### src/rtl/fp8_pkg.sv
// Shared constants and types for the FP8 MAC processing element:
// operand format encodings, exponent biases and BF16 packing constants.
package fp8_pkg;

    localparam logic FMT_E4M3 = 1'b0;
    localparam logic FMT_E5M2 = 1'b1;

    localparam logic [4:0] E4M3_BIAS = 5'd7;
    localparam logic [4:0] E5M2_BIAS = 5'd15;

    localparam logic [7:0]  BF16_BIAS = 8'd127;
    localparam logic [15:0] BF16_ZERO = 16'h0000;

    // Decoded operand: unbiased exponent is two's complement in exp.
    typedef struct packed {
        logic       sign;
        logic       special;
        logic [6:0] exp;
        logic [3:0] man;
    } fp8_dec_t;

endpackage

### src/rtl/acc_to_bf16.sv
// Combinational conversion of a signed fixed-point accumulator value to BF16
// (truncating mantissa): priority leading-one detect, then pack.
module acc_to_bf16
    import fp8_pkg::*;
#(
    parameter int ACC_W     = 18,
    parameter int FRAC_BITS = 8
) (
    input  logic [ACC_W-1:0] res,
    output logic [15:0]      bf16
);

    localparam int IW = $clog2(ACC_W);

    logic [ACC_W-1:0] mag;
    logic [IW-1:0]    lead;
    logic [6:0]       man;

    always_comb begin
        mag  = res[ACC_W-1] ? -res : res;
        lead = '0;
        for (int i = 0; i < ACC_W; i++) begin
            if (mag[i]) lead = IW'(i);
        end
    end

    // Mantissa bit k is the bit k+1 places below the leading one, zero past bit 0.
    generate
        for (genvar gi = 0; gi < 7; gi++) begin : g_man
            logic [IW-1:0] idx;
            assign idx = lead - IW'(gi + 1);
            assign man[6-gi] = (lead > IW'(gi)) ? mag[idx] : 1'b0;
        end
    endgenerate

    always_comb begin
        bf16 = {res[ACC_W-1], BF16_BIAS + 8'(lead) - 8'(FRAC_BITS), man};
        if (res == '0) bf16 = BF16_ZERO;
    end

endmodule

### src/rtl/fp8_mac_pe.sv
// Two-stage systolic FP8 (E4M3/E5M2) multiply-accumulate PE with a saturating
// fixed-point accumulator and a double-buffered BF16 result register.
module fp8_mac_pe
    import fp8_pkg::*;
#(
    parameter int ACC_W     = 18,
    parameter int FRAC_BITS = 8
) (
    input  logic        clk,
    input  logic        rst,
    input  logic        fmt,
    input  logic        in_valid,
    input  logic        clear,
    input  logic        drain,
    input  logic [7:0]  a_in,
    input  logic [7:0]  b_in,
    output logic [7:0]  a_out,
    output logic [7:0]  b_out,
    output logic        valid_out,
    output logic [15:0] c_out,
    output logic        c_valid,
    output logic        c_ovf
);

    localparam int PW = ACC_W + 8;
    localparam logic [ACC_W-1:0]        MAX_POS = {1'b0, {(ACC_W-1){1'b1}}};
    localparam logic signed [ACC_W:0]   SUM_MAX = {2'b00, {(ACC_W-1){1'b1}}};
    localparam logic signed [ACC_W:0]   SUM_MIN = -SUM_MAX;
    localparam logic signed [8:0]       SH_OFS  = 9'(FRAC_BITS - 6);
    localparam logic signed [8:0]       ACC_W_S = 9'(ACC_W);

    function automatic fp8_dec_t decode(input logic f, input logic [7:0] x);
        fp8_dec_t   d;
        logic [4:0] ef;
        logic [4:0] bias;
        d.sign    = x[7];
        d.special = 1'b0;
        d.man     = '0;
        ef        = '0;
        bias      = E4M3_BIAS;
        case (f)
            FMT_E4M3: begin
                ef        = {1'b0, x[6:3]};
                bias      = E4M3_BIAS;
                d.man     = {|x[6:3], x[2:0]};
                d.special = &x[6:0];
            end
            FMT_E5M2: begin
                ef        = x[6:2];
                bias      = E5M2_BIAS;
                d.man     = {|x[6:2], x[1:0], 1'b0};
                d.special = &x[6:2];
            end
        endcase
        if (ef == 5'd0) ef = 5'd1;
        d.exp = {2'b00, ef} - {2'b00, bias};
        return d;
    endfunction

    fp8_dec_t                da, db;
    logic [7:0]              man_prod;
    logic signed [8:0]       shift;
    logic [8:0]              rshift;
    logic [PW-1:0]           mag_wide;
    logic [ACC_W-1:0]        mag;
    logic                    sat_c;
    logic signed [ACC_W-1:0] prod_c;

    // Stage 1: decode, 4x4 mantissa multiply, align into the accumulator's fixed point.
    always_comb begin
        da       = decode(fmt, a_in);
        db       = decode(fmt, b_in);
        man_prod = {4'b0, da.man} * {4'b0, db.man};
        shift    = $signed({{2{da.exp[6]}}, da.exp}) + $signed({{2{db.exp[6]}}, db.exp}) + SH_OFS;
        rshift   = -shift;
        mag_wide = '0;
        sat_c    = 1'b0;
        if (!shift[8]) begin
            if (shift >= ACC_W_S) sat_c = (man_prod != 8'd0);
            else                  mag_wide = PW'(man_prod) << shift[7:0];
        end else if (rshift < 9'd8) begin
            mag_wide = PW'(man_prod >> rshift[2:0]);
        end
        if (mag_wide > PW'(MAX_POS)) sat_c = 1'b1;
        if (da.special || db.special) sat_c = 1'b1;
        mag    = sat_c ? MAX_POS : mag_wide[ACC_W-1:0];
        prod_c = (da.sign ^ db.sign) ? -$signed(mag) : $signed(mag);
    end

    logic [7:0]              a_reg, b_reg;
    logic signed [ACC_W-1:0] p1_reg;
    logic                    sat1_reg, v1_reg, clr1_reg, drn1_reg;
    logic signed [ACC_W-1:0] acc_reg, acc_next;
    logic                    ovf_reg, ovf_next;
    logic [ACC_W-1:0]        res_reg;
    logic                    c_valid_reg, c_ovf_reg;
    logic signed [ACC_W:0]   sum;

    // Stage 2: symmetric saturating accumulate; snapshot sees this edge's value.
    always_comb begin
        acc_next = acc_reg;
        ovf_next = ovf_reg;
        sum      = $signed({acc_reg[ACC_W-1], acc_reg}) + $signed({p1_reg[ACC_W-1], p1_reg});
        if (v1_reg) begin
            if (clr1_reg) begin
                acc_next = p1_reg;
                ovf_next = sat1_reg;
            end else begin
                ovf_next = ovf_reg | sat1_reg;
                if (sum > SUM_MAX) begin
                    acc_next = $signed(MAX_POS);
                    ovf_next = 1'b1;
                end else if (sum < SUM_MIN) begin
                    acc_next = -$signed(MAX_POS);
                    ovf_next = 1'b1;
                end else begin
                    acc_next = sum[ACC_W-1:0];
                end
            end
        end
    end

    always_ff @(posedge clk or posedge rst) begin
        if (rst) begin
            a_reg       <= '0;
            b_reg       <= '0;
            p1_reg      <= '0;
            sat1_reg    <= 1'b0;
            v1_reg      <= 1'b0;
            clr1_reg    <= 1'b0;
            drn1_reg    <= 1'b0;
            acc_reg     <= '0;
            ovf_reg     <= 1'b0;
            res_reg     <= '0;
            c_valid_reg <= 1'b0;
            c_ovf_reg   <= 1'b0;
        end else begin
            a_reg       <= a_in;
            b_reg       <= b_in;
            p1_reg      <= prod_c;
            sat1_reg    <= sat_c;
            v1_reg      <= in_valid;
            clr1_reg    <= clear;
            drn1_reg    <= drain;
            acc_reg     <= acc_next;
            ovf_reg     <= ovf_next;
            c_valid_reg <= drn1_reg;
            if (drn1_reg) begin
                res_reg   <= acc_next;
                c_ovf_reg <= ovf_next;
            end
        end
    end

    assign a_out     = a_reg;
    assign b_out     = b_reg;
    assign valid_out = v1_reg;
    assign c_valid   = c_valid_reg;
    assign c_ovf     = c_ovf_reg;

    acc_to_bf16 #(
        .ACC_W     (ACC_W),
        .FRAC_BITS (FRAC_BITS)
    ) u_bf16 (
        .res  (res_reg),
        .bf16 (c_out)
    );

endmodule

### config.mk
export PLATFORM = ihp-sg13g2
export DESIGN_NAME = fp8_mac_pe
export DESIGN_NICKNAME = d
export VERILOG_FILES = /design/src/rtl/fp8_pkg.sv /design/src/rtl/acc_to_bf16.sv /design/src/rtl/fp8_mac_pe.sv
export SDC_FILE = /design/constraint.sdc
export NUM_CORES = 1
export LEC_CHECK = 0
export ABC_AREA = 1
export BUFFER_PORTS_ARGS = -buffer_cell sg13g2_buf_1
export CORE_UTILIZATION = 29
export DETAILED_ROUTE_END_ITERATION = 10
export PLACE_DENSITY_LB_ADDON = 0.12
export SYNTH_ARGS = -nofsm -noshare
export SYNTH_HDL_FRONTEND = slang
export SYNTH_SLANG_ARGS = --single-unit
### constraint.sdc
create_clock -name clk -period 4.4 [get_ports clk]
set_clock_uncertainty 0.2 [all_clocks]
set_input_delay 0.22 -clock clk [delete_from_list [all_inputs] [get_ports clk]]
set_output_delay 0.22 -clock clk [all_outputs]
set_load 0.05 [all_outputs]
# After elaboration in Yosys (flattened, before gate mapping)
# Cells that the tools add are included.
[word_totals] in_bits=22 word_cells=133 regBits=77 output_inout_bits=35 mem_count=0 romBits=0 latch_bits=0 ram_bits=0
[classes] n_lt_le_gt_ge=19 n_mux=66 div_mod_pow=0 shifts=2 mul=1 n_bitwise=3 n_eq_ne=0 reduce_logical=13 addsub=17
[op_table] cell="two-way mux 18 bit" n=7
[op_table] cell="two-way mux 26 bit" n=3
[op_table] cell="less-than comparator 5 x 6 -> 1 bit, second input constant" n=7
[op_table] cell="negation 18 bit" n=2
[op_table] cell="binary-select mux 1 bit (select 5 bit)" n=7
[op_table] cell="two-way mux 4 bit" n=8
[op_table] cell="one-hot mux 5 bit (2 select lines)" n=3
[op_table] cell="greater-than comparator 26 x 17 -> 1 bit, second input constant" n=1
[op_table] cell="<< shifter 8 x 8 -> 26 bit" n=1
[op_table] cell=">> shifter 8 x 3 -> 26 bit" n=1
[op_table] cell="two-way mux 1 bit" n=23
[op_table] cell="two-way mux 5 bit" n=4
[op_table] cell="subtractor 5 x 3 -> 5 bit, second input constant" n=4
[op_table] cell="adder 18 x 18 -> 19 bit" n=1
[op_table] cell="greater-than comparator 19 x 18 -> 1 bit, second input constant" n=1
[op_table] cell="less-than comparator 19 x 18 -> 1 bit, second input constant" n=1
[op_table] cell="zero test 18 bit" n=1
[op_table] cell="two-way mux 16 bit" n=1
[op_table] cell="one-hot mux 4 bit (2 select lines)" n=2
[op_table] cell="greater-than comparator 5 x 3 -> 1 bit, second input constant" n=3
[op_table] cell="AND reduction 7 bit" n=2
[op_table] cell="two-way mux 3 bit" n=4
[op_table] cell="subtractor 5 x 5 -> 6 bit" n=2
[op_table] cell="greater-than comparator 5 x 1 -> 1 bit, second input constant" n=2
[op_table] cell="22 further kinds" n=30

# Longest topological paths before layout
# Gate-level depths: netlist (run 1).
[logic_depth] ltp_word=24 mapped_depth=38 depth_no_buf=37

# Cells and area by module
# From an unflattened synthesis (run 1), not the netlist that was laid out.
[unflattened] cells_unflattened=1141 area_unflattened_um2=13072.4
[modules_own_cells] mod="fp8_mac_pe" cells_per_inst=864 area_each_um2=10791.7 instances=1
[modules_own_cells] mod="acc_to_bf16" cells_per_inst=277 area_each_um2=2280.7 instances=1

# Worst setup path after synthesis (run 1)
# OpenSTA, ideal clock, no wires.
[synth_timing] path_type="flip-flop to output port" start="reg res_reg[0]" end="out c_out[12]" setup_slack_ps=900 t_required_ps=3980 t_arrival_ps=3080 n_path_buf=1 stages_incl_launch_ff=28 path_cell_list="dfrbpq_1 inv_1 nand3_1 nand2b_1 nor2_1 inv_1 nor2_1 inv_1 nor2_1 nand3b_1 nor3_1 nand3_1 nor2_1 nand2_1 nand2_1 xor2_1 nand3_1 a21oi_1 inv_1 nand2_1 inv_1 nor2_1 inv_1 nor2_1 inv_1 a21o_1 nor2_1 buf_1"
[synth_between] elab_chain_cells=22 word_cells_on_any_way=23
[synth_lines] element="start: declaration" line_no="fp8_mac_pe.sv:95" rtl="logic [ACC_W-1:0] res_reg;"
[synth_lines] element="start signal: assignment" line_no="fp8_mac_pe.sv:149" rtl="res_reg <= acc_next;"
[synth_lines] element="negation 18 bit" line_no="acc_to_bf16.sv:20" rtl="mag = res[ACC_W-1] ? -res : res;"
[synth_lines] element="two-way mux 18 bit" line_no="acc_to_bf16.sv:20"
[synth_lines] element="two-way mux 1 bit" line_no="acc_to_bf16.sv:23" rtl="if (mag[i]) lead = IW'(i);"
[synth_lines] element="two-way mux 2 bit (2 in a row)" line_no="acc_to_bf16.sv:23"
[synth_lines] element="two-way mux 3 bit (4 in a row)" line_no="acc_to_bf16.sv:23"
[synth_lines] element="two-way mux 4 bit (8 in a row)" line_no="acc_to_bf16.sv:23"
[synth_lines] element="two-way mux 5 bit (2 in a row)" line_no="acc_to_bf16.sv:23"
[synth_lines] element="adder 7 x 5 -> 8 bit" line_no="acc_to_bf16.sv:37" rtl="bf16 = {res[ACC_W-1], BF16_BIAS + 8'(lead) - 8'(FRAC_BITS), man};"
[synth_lines] element="subtractor 8 x 4 -> 8 bit" line_no="acc_to_bf16.sv:37"
[synth_lines] element="two-way mux 16 bit (*)" line_no="acc_to_bf16.sv:38" rtl="if (res == '0) bf16 = BF16_ZERO;"
[synth_lines] element="end: declaration" line_no="fp8_mac_pe.sv:20" rtl="output logic [15:0] c_out,"
# Mark *: on every way between the ends. The rest lies on a longest branch, timed or not.

# Worst setup path in the final report (run 1)
[layout_timing] start="in a_in[5]" end="reg p1_reg[15]"
[layout_between] elab_chain_cells=16 word_cells_on_any_way=31
[layout_lines] element="start: declaration" line_no="fp8_mac_pe.sv:15" rtl="input logic [7:0] a_in,"
[layout_lines] element="one-hot mux 5 bit (2 select lines)" line_no="fp8_mac_pe.sv:41" rtl="case (f)"
[layout_lines] element="zero test 5 bit" line_no="fp8_mac_pe.sv:55" rtl="if (ef == 5'd0) ef = 5'd1;"
[layout_lines] element="two-way mux 5 bit" line_no="fp8_mac_pe.sv:55"
[layout_lines] element="subtractor 5 x 5 -> 6 bit" line_no="fp8_mac_pe.sv:56" rtl="d.exp = {2'b00, ef} - {2'b00, bias};"
[layout_lines] element="adder 6 x 6 -> 7 bit" line_no="fp8_mac_pe.sv:74" rtl="shift = $signed({{2{da.exp[6]}}, da.exp}) + $signed({{2{db.exp[6]}}, db.exp}) + SH_OFS;"
[layout_lines] element="adder 7 x 3 -> 8 bit" line_no="fp8_mac_pe.sv:74"
[layout_lines] element="negation 8 -> 9 bit" line_no="fp8_mac_pe.sv:75" rtl="rshift = -shift;"
[layout_lines] element="less-than comparator 9 x 4 -> 1 bit / >> shifter 8 x 3 -> 26 bit (equally long branches)" line_no="fp8_mac_pe.sv:81, fp8_mac_pe.sv:82"
[layout_lines] element="[2 not listed]"
[layout_lines] element="greater-than comparator 26 x 17 -> 1 bit" line_no="fp8_mac_pe.sv:84" rtl="if (mag_wide > PW'(MAX_POS)) sat_c = 1'b1;"
[layout_lines] element="two-way mux 1 bit" line_no="fp8_mac_pe.sv:84"
[layout_lines] element="two-way mux 1 bit (*)" line_no="fp8_mac_pe.sv:85" rtl="if (da.special || db.special) sat_c = 1'b1;"
[layout_lines] element="net sat_c" line_no="fp8_mac_pe.sv:66" rtl="logic sat_c;"
[layout_lines] element="two-way mux 18 bit (*)" line_no="fp8_mac_pe.sv:86" rtl="mag = sat_c ? MAX_POS : mag_wide[ACC_W-1:0];"
[layout_lines] element="negation 18 bit" line_no="fp8_mac_pe.sv:87" rtl="prod_c = (da.sign ^ db.sign) ? -$signed(mag) : $signed(mag);"
[layout_lines] element="two-way mux 18 bit (*)" line_no="fp8_mac_pe.sv:87"
[layout_lines] element="net prod_c[15]" line_no="fp8_mac_pe.sv:67" rtl="logic signed [ACC_W-1:0] prod_c;"
[layout_lines] element="end signal: assignment" line_no="fp8_mac_pe.sv:140" rtl="p1_reg <= prod_c;"
[layout_lines] element="end: declaration" line_no="fp8_mac_pe.sv:91" rtl="logic signed [ACC_W-1:0] p1_reg;"
# Mark *: on every way through the listed nets, which the timed path passes. The rest lies on a longest branch.
# A chain may end at the register's enable or synchronous reset.

==> run metrics, run 1 <==
Clock H-tree levels 4; DR WL/cell 22.11 um; die area 0.05889 mm^2; WP data arrival 3.90 ns; largest net degree at the start of global routing 17; post-route ant nets 0; synthesized area per cell 11.60 um^2; slowest CP cell dlygate4sd3_1; Num Clock Sinks 77; Max Cap Violations 0; CP max stage delay 0.34 ns; synthesized net count 1100; Antenna Cells 0; required time of the worst setup path 4.37 ns; max-slew violations 0; # rows 54; GRT Total Usage 6.201%; status complete, but fails checks; DR iter-0 viols 356; pre-CTS setup slack 0.3703 ns; Metal4 Use GR 0.02963%; Final setup viols 0; Root Buffer Master buf_8; Placeable Area 0.04233 mm^2; Vert. Die Dim 242.7 um; hold_ws 0.09676 ns; fin area 0.01401 mm^2; GP Congestion 0.4577; Die Wd 242.7 um; Fin Setup TNS 0 ns; Skew-Pair Late Insertion Delay 0.30 ns; Placed Area 0.01292 mm^2; CP delay by family, top simple AND/OR/NAND/NOR gates; max_slew headroom 84.61%; grt total ovfl 0; vias in the first global route 7098; layout cell share with drive strength beyond 1 5.458%; largest cells by area after synthesis dfrbpq_1 (30%), nand2_1 (18%), xnor2_1 (5.7%); Fmax 254.0 MHz; final hold violations 0; Area Growth Syn to Fin 12.04%; Setup Fix Bufs, Post-CTS 0; critical path class in -> reg; worst min path class reg -> reg; Post-synth top flop dfrbpq_1; Clk pin slew, worst setup/hold paths 0.03 ns; drt first pass iters 4; placed cells 1152; Final min period 3.937 ns; Yosys cell types 35; post-synthesis sequential area ratio 30.16%; Synth Cell Area 0.01251 mm^2; fin nets 1212; Max Root-Sink Buffers 2; final worst-path setup slack 0.4628 ns; failing checks max-fanout violations; I/O Buffers 56; antenna violations before repair 0; YS warnings 1; R2R depth 29; Synth top cells by count nand2_1 (308), inv_1 (106), nor2_1 (96); CP Launch Type primary input; fill count 2925; max-fanout violation count 1; Syn Inst Count 1078; crit-path max FO 8; PwrDens 377.7 mW/mm^2; final non-filler cell total 1191; dominant cell by count in the synthesized netlist nand2_1; synthesized flop and latch total 77; unrepaired setup endpoints after global routing no; Hold Crit Depth 2; Vias 6856; Metal3 usage 10.57%; tap cells 0; Synth top area share 30.16%; Leakage Power 1815 nW; CTS buffer count 17; first-pass GRT wire length 43410 um; Post-DP HPWL 21890 um; DRC violations left 0; Metal2 Track Usage GR 14.55%; Tot Pwr 5.292 mW; CP Buf/Inv Count 8; area occupied by multi-input gates 0.007757 mm^2; aggregate routed wire length 26330 um; Worst Max-Slew Pin Slew 0.3859 ns; most frequent CP cell nand2_2; dominant cell type by area after synthesis dfrbpq_1; Vias/cell 5.757; starting density of the core 29.55%; io pins 57; Core Util, Final 33.11%; GRT Max-Usage Layer Metal2; Setup crit end kind flip-flop; Worst path depth 32; FF+latch area 0.003772 mm^2; Tcrit/Tclk final 89.48%; TritonCTS clock tree done; Worst VDD drop 6.766 mV
==> repair_timing <==
item	CTS	global route
hold buffers	19	0
hold endpoints to repair	19	0
resized for setup	0	5
setup endpoints to repair	0	7
==> layout by cell type, fill, tap and decap left out, types with 14 or more instances in the layout <==
cell type and instances:
dlygate4sd3_1 19, a21oi_1 48, xnor2_1 49, xor2_1 35, nand2b_1 40, buf_16 16, buf_1 102, inv_1 109
o21ai_1 77, dfrbpq_1 77, nor3_1 14, nor2_1 96, nand2_1 307, nand3_1 68, nand2_2 20, nor2b_1 26
==> worst min-delay path, stage by stage (launching register included) <==
cell,delay [ns]
dfrbpq_1,0.18
nand2_1,0.04
nand2_1,0.04
==> cell families (layout without fill, tap and decap cells) <==
group | after synthesis | after routing | share of synthesized area [%]
buffers and inverters | 144 | 257 | 7.936
muxes | 3 | 3 | 0.4352
DFF | 77 | 77 | 30.16
and+or+nand+nor | 617 | 617 | 39.90
AOI/OAI and AO/OA | 153 | 153 | 11.82
xor gates and xnor gates | 84 | 84 | 9.749
==> layer usage <==
metal | wire length [um] | part of all wire (%) | vias to the layer above
Metal1 | - | - | 3714
Metal3 | 12470 | 47 | 56
Metal5 | 0 | 0 | -
Metal4 | 300 | 1.1 | 0
Metal2 | 13560 | 51 | 3086
==> power by group <==
part	internal, mW	switching, mW
Sequential	1.31	0.129
Combinational	1.07	2.01
Clock	0.545	0.234
==> path summary, 6_finish.rpt <==
check | from | endpoint | slack (ns)
worst max-delay path | a_in[5] | p1_reg[15] | 0.46
worst min-delay path | res_reg[2] | res_reg[2] | 0.1
worst max register to register | p1_reg[1] | res_reg[0] | 0.87
worst min register to register | res_reg[2] | res_reg[2] | 0.1
max in group asynchronous | rst | res_reg[11] | 3.14
min in group asynchronous | rst | b_out[1] | 0.15
==> area by class of cell <==
class / instances / share of cell area [%]
multi-input cells: 857 / 55.35
flip-flops and latches: 77 / 26.92
repair buffers: 125 / 7.756
clock buffers: 17 / 5.348
inverters: 112 / 4.506
clock inverters: 3 / 0.1165
Note: power is estimated with default switching activity, not from simulation.
==> inputs of run 2 (changes only) <==
==> constraint.sdc (replaced) <==
create_clock -name clk -period 4.4 [get_ports clk]
set_clock_uncertainty 0.2 [all_clocks]
set_input_delay 0.44 -clock clk [delete_from_list [all_inputs] [get_ports clk]]
set_output_delay 0.44 -clock clk [all_outputs]
set_load 0.05 [all_outputs]
==> run 2 against run 1 <==
The flow still finishes with violations (max-fanout violations). Sequential share of layout area grew 0.31 points. Worst hold slack lost 0.067 ns. Worst setup slack lost 0.037 ns. Total power grew 1.1%. Non-clock buffer count shrank 5. Critical path depth shrank 6. Sequential power is essentially flat. Register-to-register slack lost 0.11 ns. Cell count shrank 0.42%. Clock power is essentially flat. Combinational power grew 2%. Largest cell class unchanged. Highest routed layer unchanged.
==> run metrics, run 2 (same netlist as run 1, synthesis figures left out) <==
post-route ant nets 0 (unchanged); R2R Path Start acc_reg[1]; Worst Max-Slew Pin Slew 0.4107 ns (+0.02486 ns); max-slew violations 0 (unchanged); Worst VDD drop 9.572 mV (+41%); Vias/cell 5.741 (-0.27%); hold endpoint clr1_reg; Metal3 usage 10.96% (+0.39 points); Clk pin slew, worst setup/hold paths 0.03 ns (about the same); # rows 54 (unchanged); worst min path class in -> reg; Antenna Cells 0 (unchanged); crit-path max FO 8 (unchanged); largest net degree at the start of global routing 17 (unchanged); failing checks max-fanout violations; PwrDens 386.2 mW/mm^2 (+2.3%); max_slew headroom 83.62% (-0.99 points); Fin Setup TNS 0 ns (unchanged); fin nets 1207 (-0.41%); Metal4 Use GR 0% (-0.030 points); final worst-path setup slack 0.4259 ns (-0.03695 ns); antenna violations before repair 0 (unchanged); aggregate routed wire length 26620 um (+1.1%); fin area 0.01385 mm^2 (-1.1%); R2R depth 29 (unchanged); Vias 6809 (-0.69%); Skew-Pair Late Insertion Delay 0.30 ns (about the same); required time of the worst setup path 4.36 ns (about the same); HP Start clear; Area Growth Syn to Fin 10.76%; Max Cap Violations 0 (unchanged); drt first pass iters 5 (+1); hold_ws 0.03021 ns (-0.06655 ns); slack of the worst reg-to-reg path 0.76 ns (-0.11 ns); die area 0.05889 mm^2 (unchanged); CP delay by family, top simple AND/OR/NAND/NOR gates; Placed Area 0.01293 mm^2 (about the same); critical path class in -> reg; Fmax 251.6 MHz (-0.93%); pre-CTS setup slack 0.1474 ns (-0.2228 ns); CP max stage delay 0.30 ns (-0.04 ns); first-pass GRT wire length 43190 um (-0.51%); CP Buf/Inv Count 5 (-3); Core Util, Final 32.73% (-0.38 points); Placeable Area 0.04233 mm^2 (unchanged); DR WL/cell 22.45 um (+1.5%); I/O Buffers 56 (unchanged); Final setup viols 0 (unchanged); Num Clock Sinks 77 (unchanged); WP data arrival 3.94 ns (+0.04 ns); grt total ovfl 0 (unchanged); max-fanout violation count 1 (unchanged); Leakage Power 1817 nW (+0.14%); slowest CP cell xor2_1; commonest non-fill, non-tap cell in the layout nand2_1; Hold Crit Depth 1 (-1); most frequent cells in the layout nand2_1 (306), buf_1 (110), inv_1 (108); GRT Max-Usage Layer Metal2; GRT Total Usage 6.168% (-0.033 points); Tcrit/Tclk final 90.32% (+0.84 points); most frequent CP cell nor2_2; TritonCTS clock tree done; Max Root-Sink Buffers 2 (unchanged); Final min period 3.974 ns (+0.03694 ns); final hold violations 0 (unchanged); reg-to-reg endpoint res_reg[3]; Root Buffer Master buf_8; DR iter-0 viols 205 (-42%); layout cell share with drive strength beyond 1 6.324% (+0.87 points); starting density of the core 29.55% (unchanged); CP Launch Type primary input; GP Congestion 0.4694 (+2.6%); Vert. Die Dim 242.7 um (unchanged); Post-DP HPWL 22080 um (+0.88%); CTS buffer count 17 (unchanged); DRC violations left 0 (unchanged); Metal2 Track Usage GR 13.94% (-0.61 points); vias in the first global route 7070 (-0.39%); Die Wd 242.7 um (unchanged); io pins 57 (unchanged); Clock H-tree levels 4 (unchanged); status complete, but fails checks; Setup crit end kind flip-flop; tap cells 0 (unchanged)
==> run 2: worst max-delay path by stage <==
stage / cells past startpoint / slack, ns / from / end
2_1_floorplan: 27 / 0.68 / res_reg[0] / c_out[12]
3_3_place_gp: 26 / 0.13 / fmt / p1_reg[15]
3_5_place_dp: 26 / 0.15 / fmt / p1_reg[15]
4_1_cts: 28 / 0.14 / res_reg[0] / c_out[6]
5_1_grt: 28 / -0.03 / res_reg[0] / c_out[0]
6_report: 26 / 0.43 / fmt / p1_reg[15]
==> run 2: layer usage <==
metal / share of wire (%) / vias up / wire, um
Metal4: 1.6 / 0 / 422
Metal5: 0 / - / 0
Metal1: - / 3693 / -
Metal2: 49 / 3048 / 13100
Metal3: 49 / 68 / 13100
==> run 2: area by class of cell <==
type	instances	area [um^2]
inverters	112	633.2
multi-input cells	857	7778
clock buffers	17	749.3
flip-flops and latches	77	3772
repair buffers	120	903.6
fillers	2965	28470
clock inverters	3	16.33
==> run 2: what timing repair did <==
item | in CTS | in global routing
setup buffers | 0 | 10
hold buffers | 1 | 1
setup endpoints to repair | 0 | 12
resized for setup | 0 | 15
endpoints found under the hold margin | 1 | 1
==> run 2: stage by stage <==
step	power, mW	instances
2_1_floorplan	3.847	1078
3_3_place_gp	4.552	1154
3_5_place_dp	4.529	1154
4_1_cts	5.335	1175
5_1_grt	5.827	1186
6_report	5.350	1186
==> run 2: where the power goes <==
group	switching (mW)	internal (mW)	total (mW)
Sequential	0.130	1.31	1.44
Clock	0.237	0.545	0.784
Combinational	2.03	1.10	3.13
Total	2.40	2.95	5.35
==> inputs of run 3 (changes only) <==
- REMOVE_ABC_BUFFERS: unset -> 1
==> run 3 against run 2 <==
Non-clock buffer count is 1 lower. Combinational power hardly changed. The flow still finishes with violations (max-fanout violations). Sequential power hardly changed. Largest cell class unchanged. Fmax is 1.3% lower.
==> run metrics, run 3 (same netlist as run 1, synthesis figures left out) <==
status complete, but fails checks; failing checks max-fanout violations; most frequent cells in the layout nand2_1 (307), inv_1 (109), buf_1 (102); post-route ant nets 0 (unchanged); Area Growth Syn to Fin 11.14%; Num Clock Sinks 77 (unchanged); commonest non-fill, non-tap cell in the layout nand2_1; crit-path max FO 5 (-3); Clk pin slew, worst setup/hold paths 0.03 ns (about the same); Int Power 2.938 mW (-0.51%); final hold violations 0 (unchanged); final non-filler cell total 1185 (-0.084%); CTS buffer count 17 (unchanged); max_slew headroom 83.74% (+0.12 points); vias in the first global route 6879 (-2.7%); FF+latch area 0.003772 mm^2 (unchanged); Vias/cell 5.772 (+0.54%); Worst VDD drop 25.77 mV (+170%); starting density of the core 29.55% (unchanged); Tcrit/Tclk final 91.51% (+1.2 points); Final setup viols 0 (unchanged); Fmax 248.4 MHz (-1.3%); Skew-Pair Late Insertion Delay 0.30 ns (about the same); slack of the worst reg-to-reg path 0.78 ns (+0.02 ns); R2R depth 28 (-3.4%); reg-to-reg endpoint res_reg[8]; die area 0.05889 mm^2 (unchanged); antenna violations before repair 0 (unchanged); placed cells 1148 (-0.52%); DR iter-0 viols 269 (+31%); Hold Crit Depth 1 (unchanged); Clock H-tree levels 4 (unchanged); io pins 57 (unchanged); Final min period 4.026 ns (+0.05228 ns); Root Buffer Master buf_8; GRT Total Usage 6.175% (+0.0066 points); layout cell share with drive strength beyond 1 5.907% (-0.42 points); drt first pass iters 4 (-1); DRC violations left 0 (unchanged); CP Launch Type flip-flop; PwrDens 385.7 mW/mm^2 (-0.14%); worst min path class in -> reg; most frequent CP cell inv_1; first-pass GRT wire length 42740 um (-1.0%); GP Congestion 0.4548 (-3.1%); area occupied by multi-input gates 0.007760 mm^2 (-0.23%); R2R Path Start acc_reg[0]; TritonCTS clock tree done; critical path class reg -> out; slowest CP cell dfrbpq_1; aggregate routed wire length 26800 um (+0.65%); I/O Buffers 56 (unchanged); Die Wd 242.7 um (unchanged); Comb pwr share 58.5% (about the same); tap cells 0 (unchanged); Max Root-Sink Buffers 2 (unchanged); hold endpoint b_out[7]; HP Start b_in[7]; max-fanout violation count 1 (unchanged); fill count 2942 (-0.78%); WP data arrival 3.39 ns (-0.55 ns); required time of the worst setup path 3.76 ns (-0.60 ns); Tot Pwr 5.361 mW (+0.20%); Worst Max-Slew Pin Slew 0.4078 ns (-0.002912 ns); # rows 54 (unchanged); grt total ovfl 0 (unchanged); Vert. Die Dim 242.7 um (unchanged); power share of the clock group 14.6% (about the same); Placeable Area 0.04233 mm^2 (unchanged); CP max stage delay 0.21 ns (-0.09 ns); Antenna Cells 0 (unchanged); Sequential Power Share 26.9% (about the same); Post-DP HPWL 22140 um (+0.28%); fin nets 1206 (-0.083%); DR WL/cell 22.61 um (+0.74%); Setup crit end kind output pin; Vias 6840 (+0.46%); NetSw 2.421 mW (+1.1%); Leakage Power 1817 nW (about the same); Sw Ratio 45.17% (+0.39 points); largest net degree at the start of global routing 17 (unchanged); max-slew violations 0 (unchanged); Max Cap Violations 0 (unchanged)
==> run 3: cell types whose count changed in the layout (fill, tap and decap cells not counted), moves of 2 or more <==
cell	change
a21oi_2	-2
buf_4	+2
buf_1	-8
buf_2	-2
a21oi_1	+2
dlygate4sd3_1	+7
==> run 3: repair_timing <==
action                     4_1_cts  5_1_grt
setup buffers                    0        8
hold buffers                     2        7
setup endpoints to repair        0       16
gates resized for setup          0        9
hold endpoints to repair         2        7
==> run 3: routing by layer <==
metal	up-vias	share of wire [%]	wire length (um)	global-route usage, %
Metal3	101	38	10300	8.579
Metal2	3043	59	15860	16.99
Metal5	-	0	0	0
Metal4	0	2.4	634	0
Metal1	3696	-	-	-
==> run 3: worst max path at each step <==
| stage | slack, ns | endpoint | startpoint | cells after the start |
|---|---|---|---|---|
| 3_3_place_gp | 0.08 | p1_reg[17] | fmt | 31 |
| 5_1_grt | -0.03 | c_out[6] | res_reg[0] | 29 |
| 3_5_place_dp | 0.10 | p1_reg[17] | fmt | 31 |
| 6_report | 0.37 | c_out[2] | res_reg[0] | 29 |
| 4_1_cts | 0.1 | c_out[6] | res_reg[0] | 28 |
| 2_1_floorplan | 0.22 | c_out[11] | res_reg[0] | 23 |
==> run 3: critical path, delay by kind of cell, from the launching register on <==
family	cells	cell delay (ns)
xor gates and xnor gates	1	0.14
AOI/OAI and AO/OA	2	0.20
DFF	1	0.21
buffers and inverters	9	0.71
and+or+nand+nor	17	1.82
==> run 3: final cells by class <==
type | count | share of cell area (%)
multi-input cells | 857 | 55.83
clock buffers | 17 | 5.391
flip-flops and latches | 77 | 27.14
clock inverters | 3 | 0.1175
repair buffers | 119 | 6.983
inverters | 112 | 4.542
==> run 3: power groups by stage <==
stage	registers, mW	logic [mW]	clock network (mW)
2_1_floorplan	1.43	2.37	0
3_3_place_gp	1.45	3.11	0
3_5_place_dp	1.45	3.10	0
4_1_cts	1.44	3.12	0.798
5_1_grt	1.47	3.51	0.830
6_report	1.44	3.14	0.785
==> run 3: stage by stage <==
| step | setup TNS [ns] | hold slack, ns | instance area [um^2] | worst slack, ns | utilization (%) |
|---|---|---|---|---|---|
| floorplan | 0 | 0.07138 | 12150 | 0.2181 | - |
| global placement | 0 | 0.08424 | 12890 | 0.07864 | 30.46 |
| detailed placement | 0 | 0.08491 | 12890 | 0.1043 | 30.46 |
| CTS | 0 | 0.0009185 | 13690 | 0.09767 | 32.34 |
| global route | -0.06542 | 0.009352 | 13900 | -0.03278 | 32.84 |
| finish | 0 | 0.04756 | 13900 | 0.3736 | 32.84 |
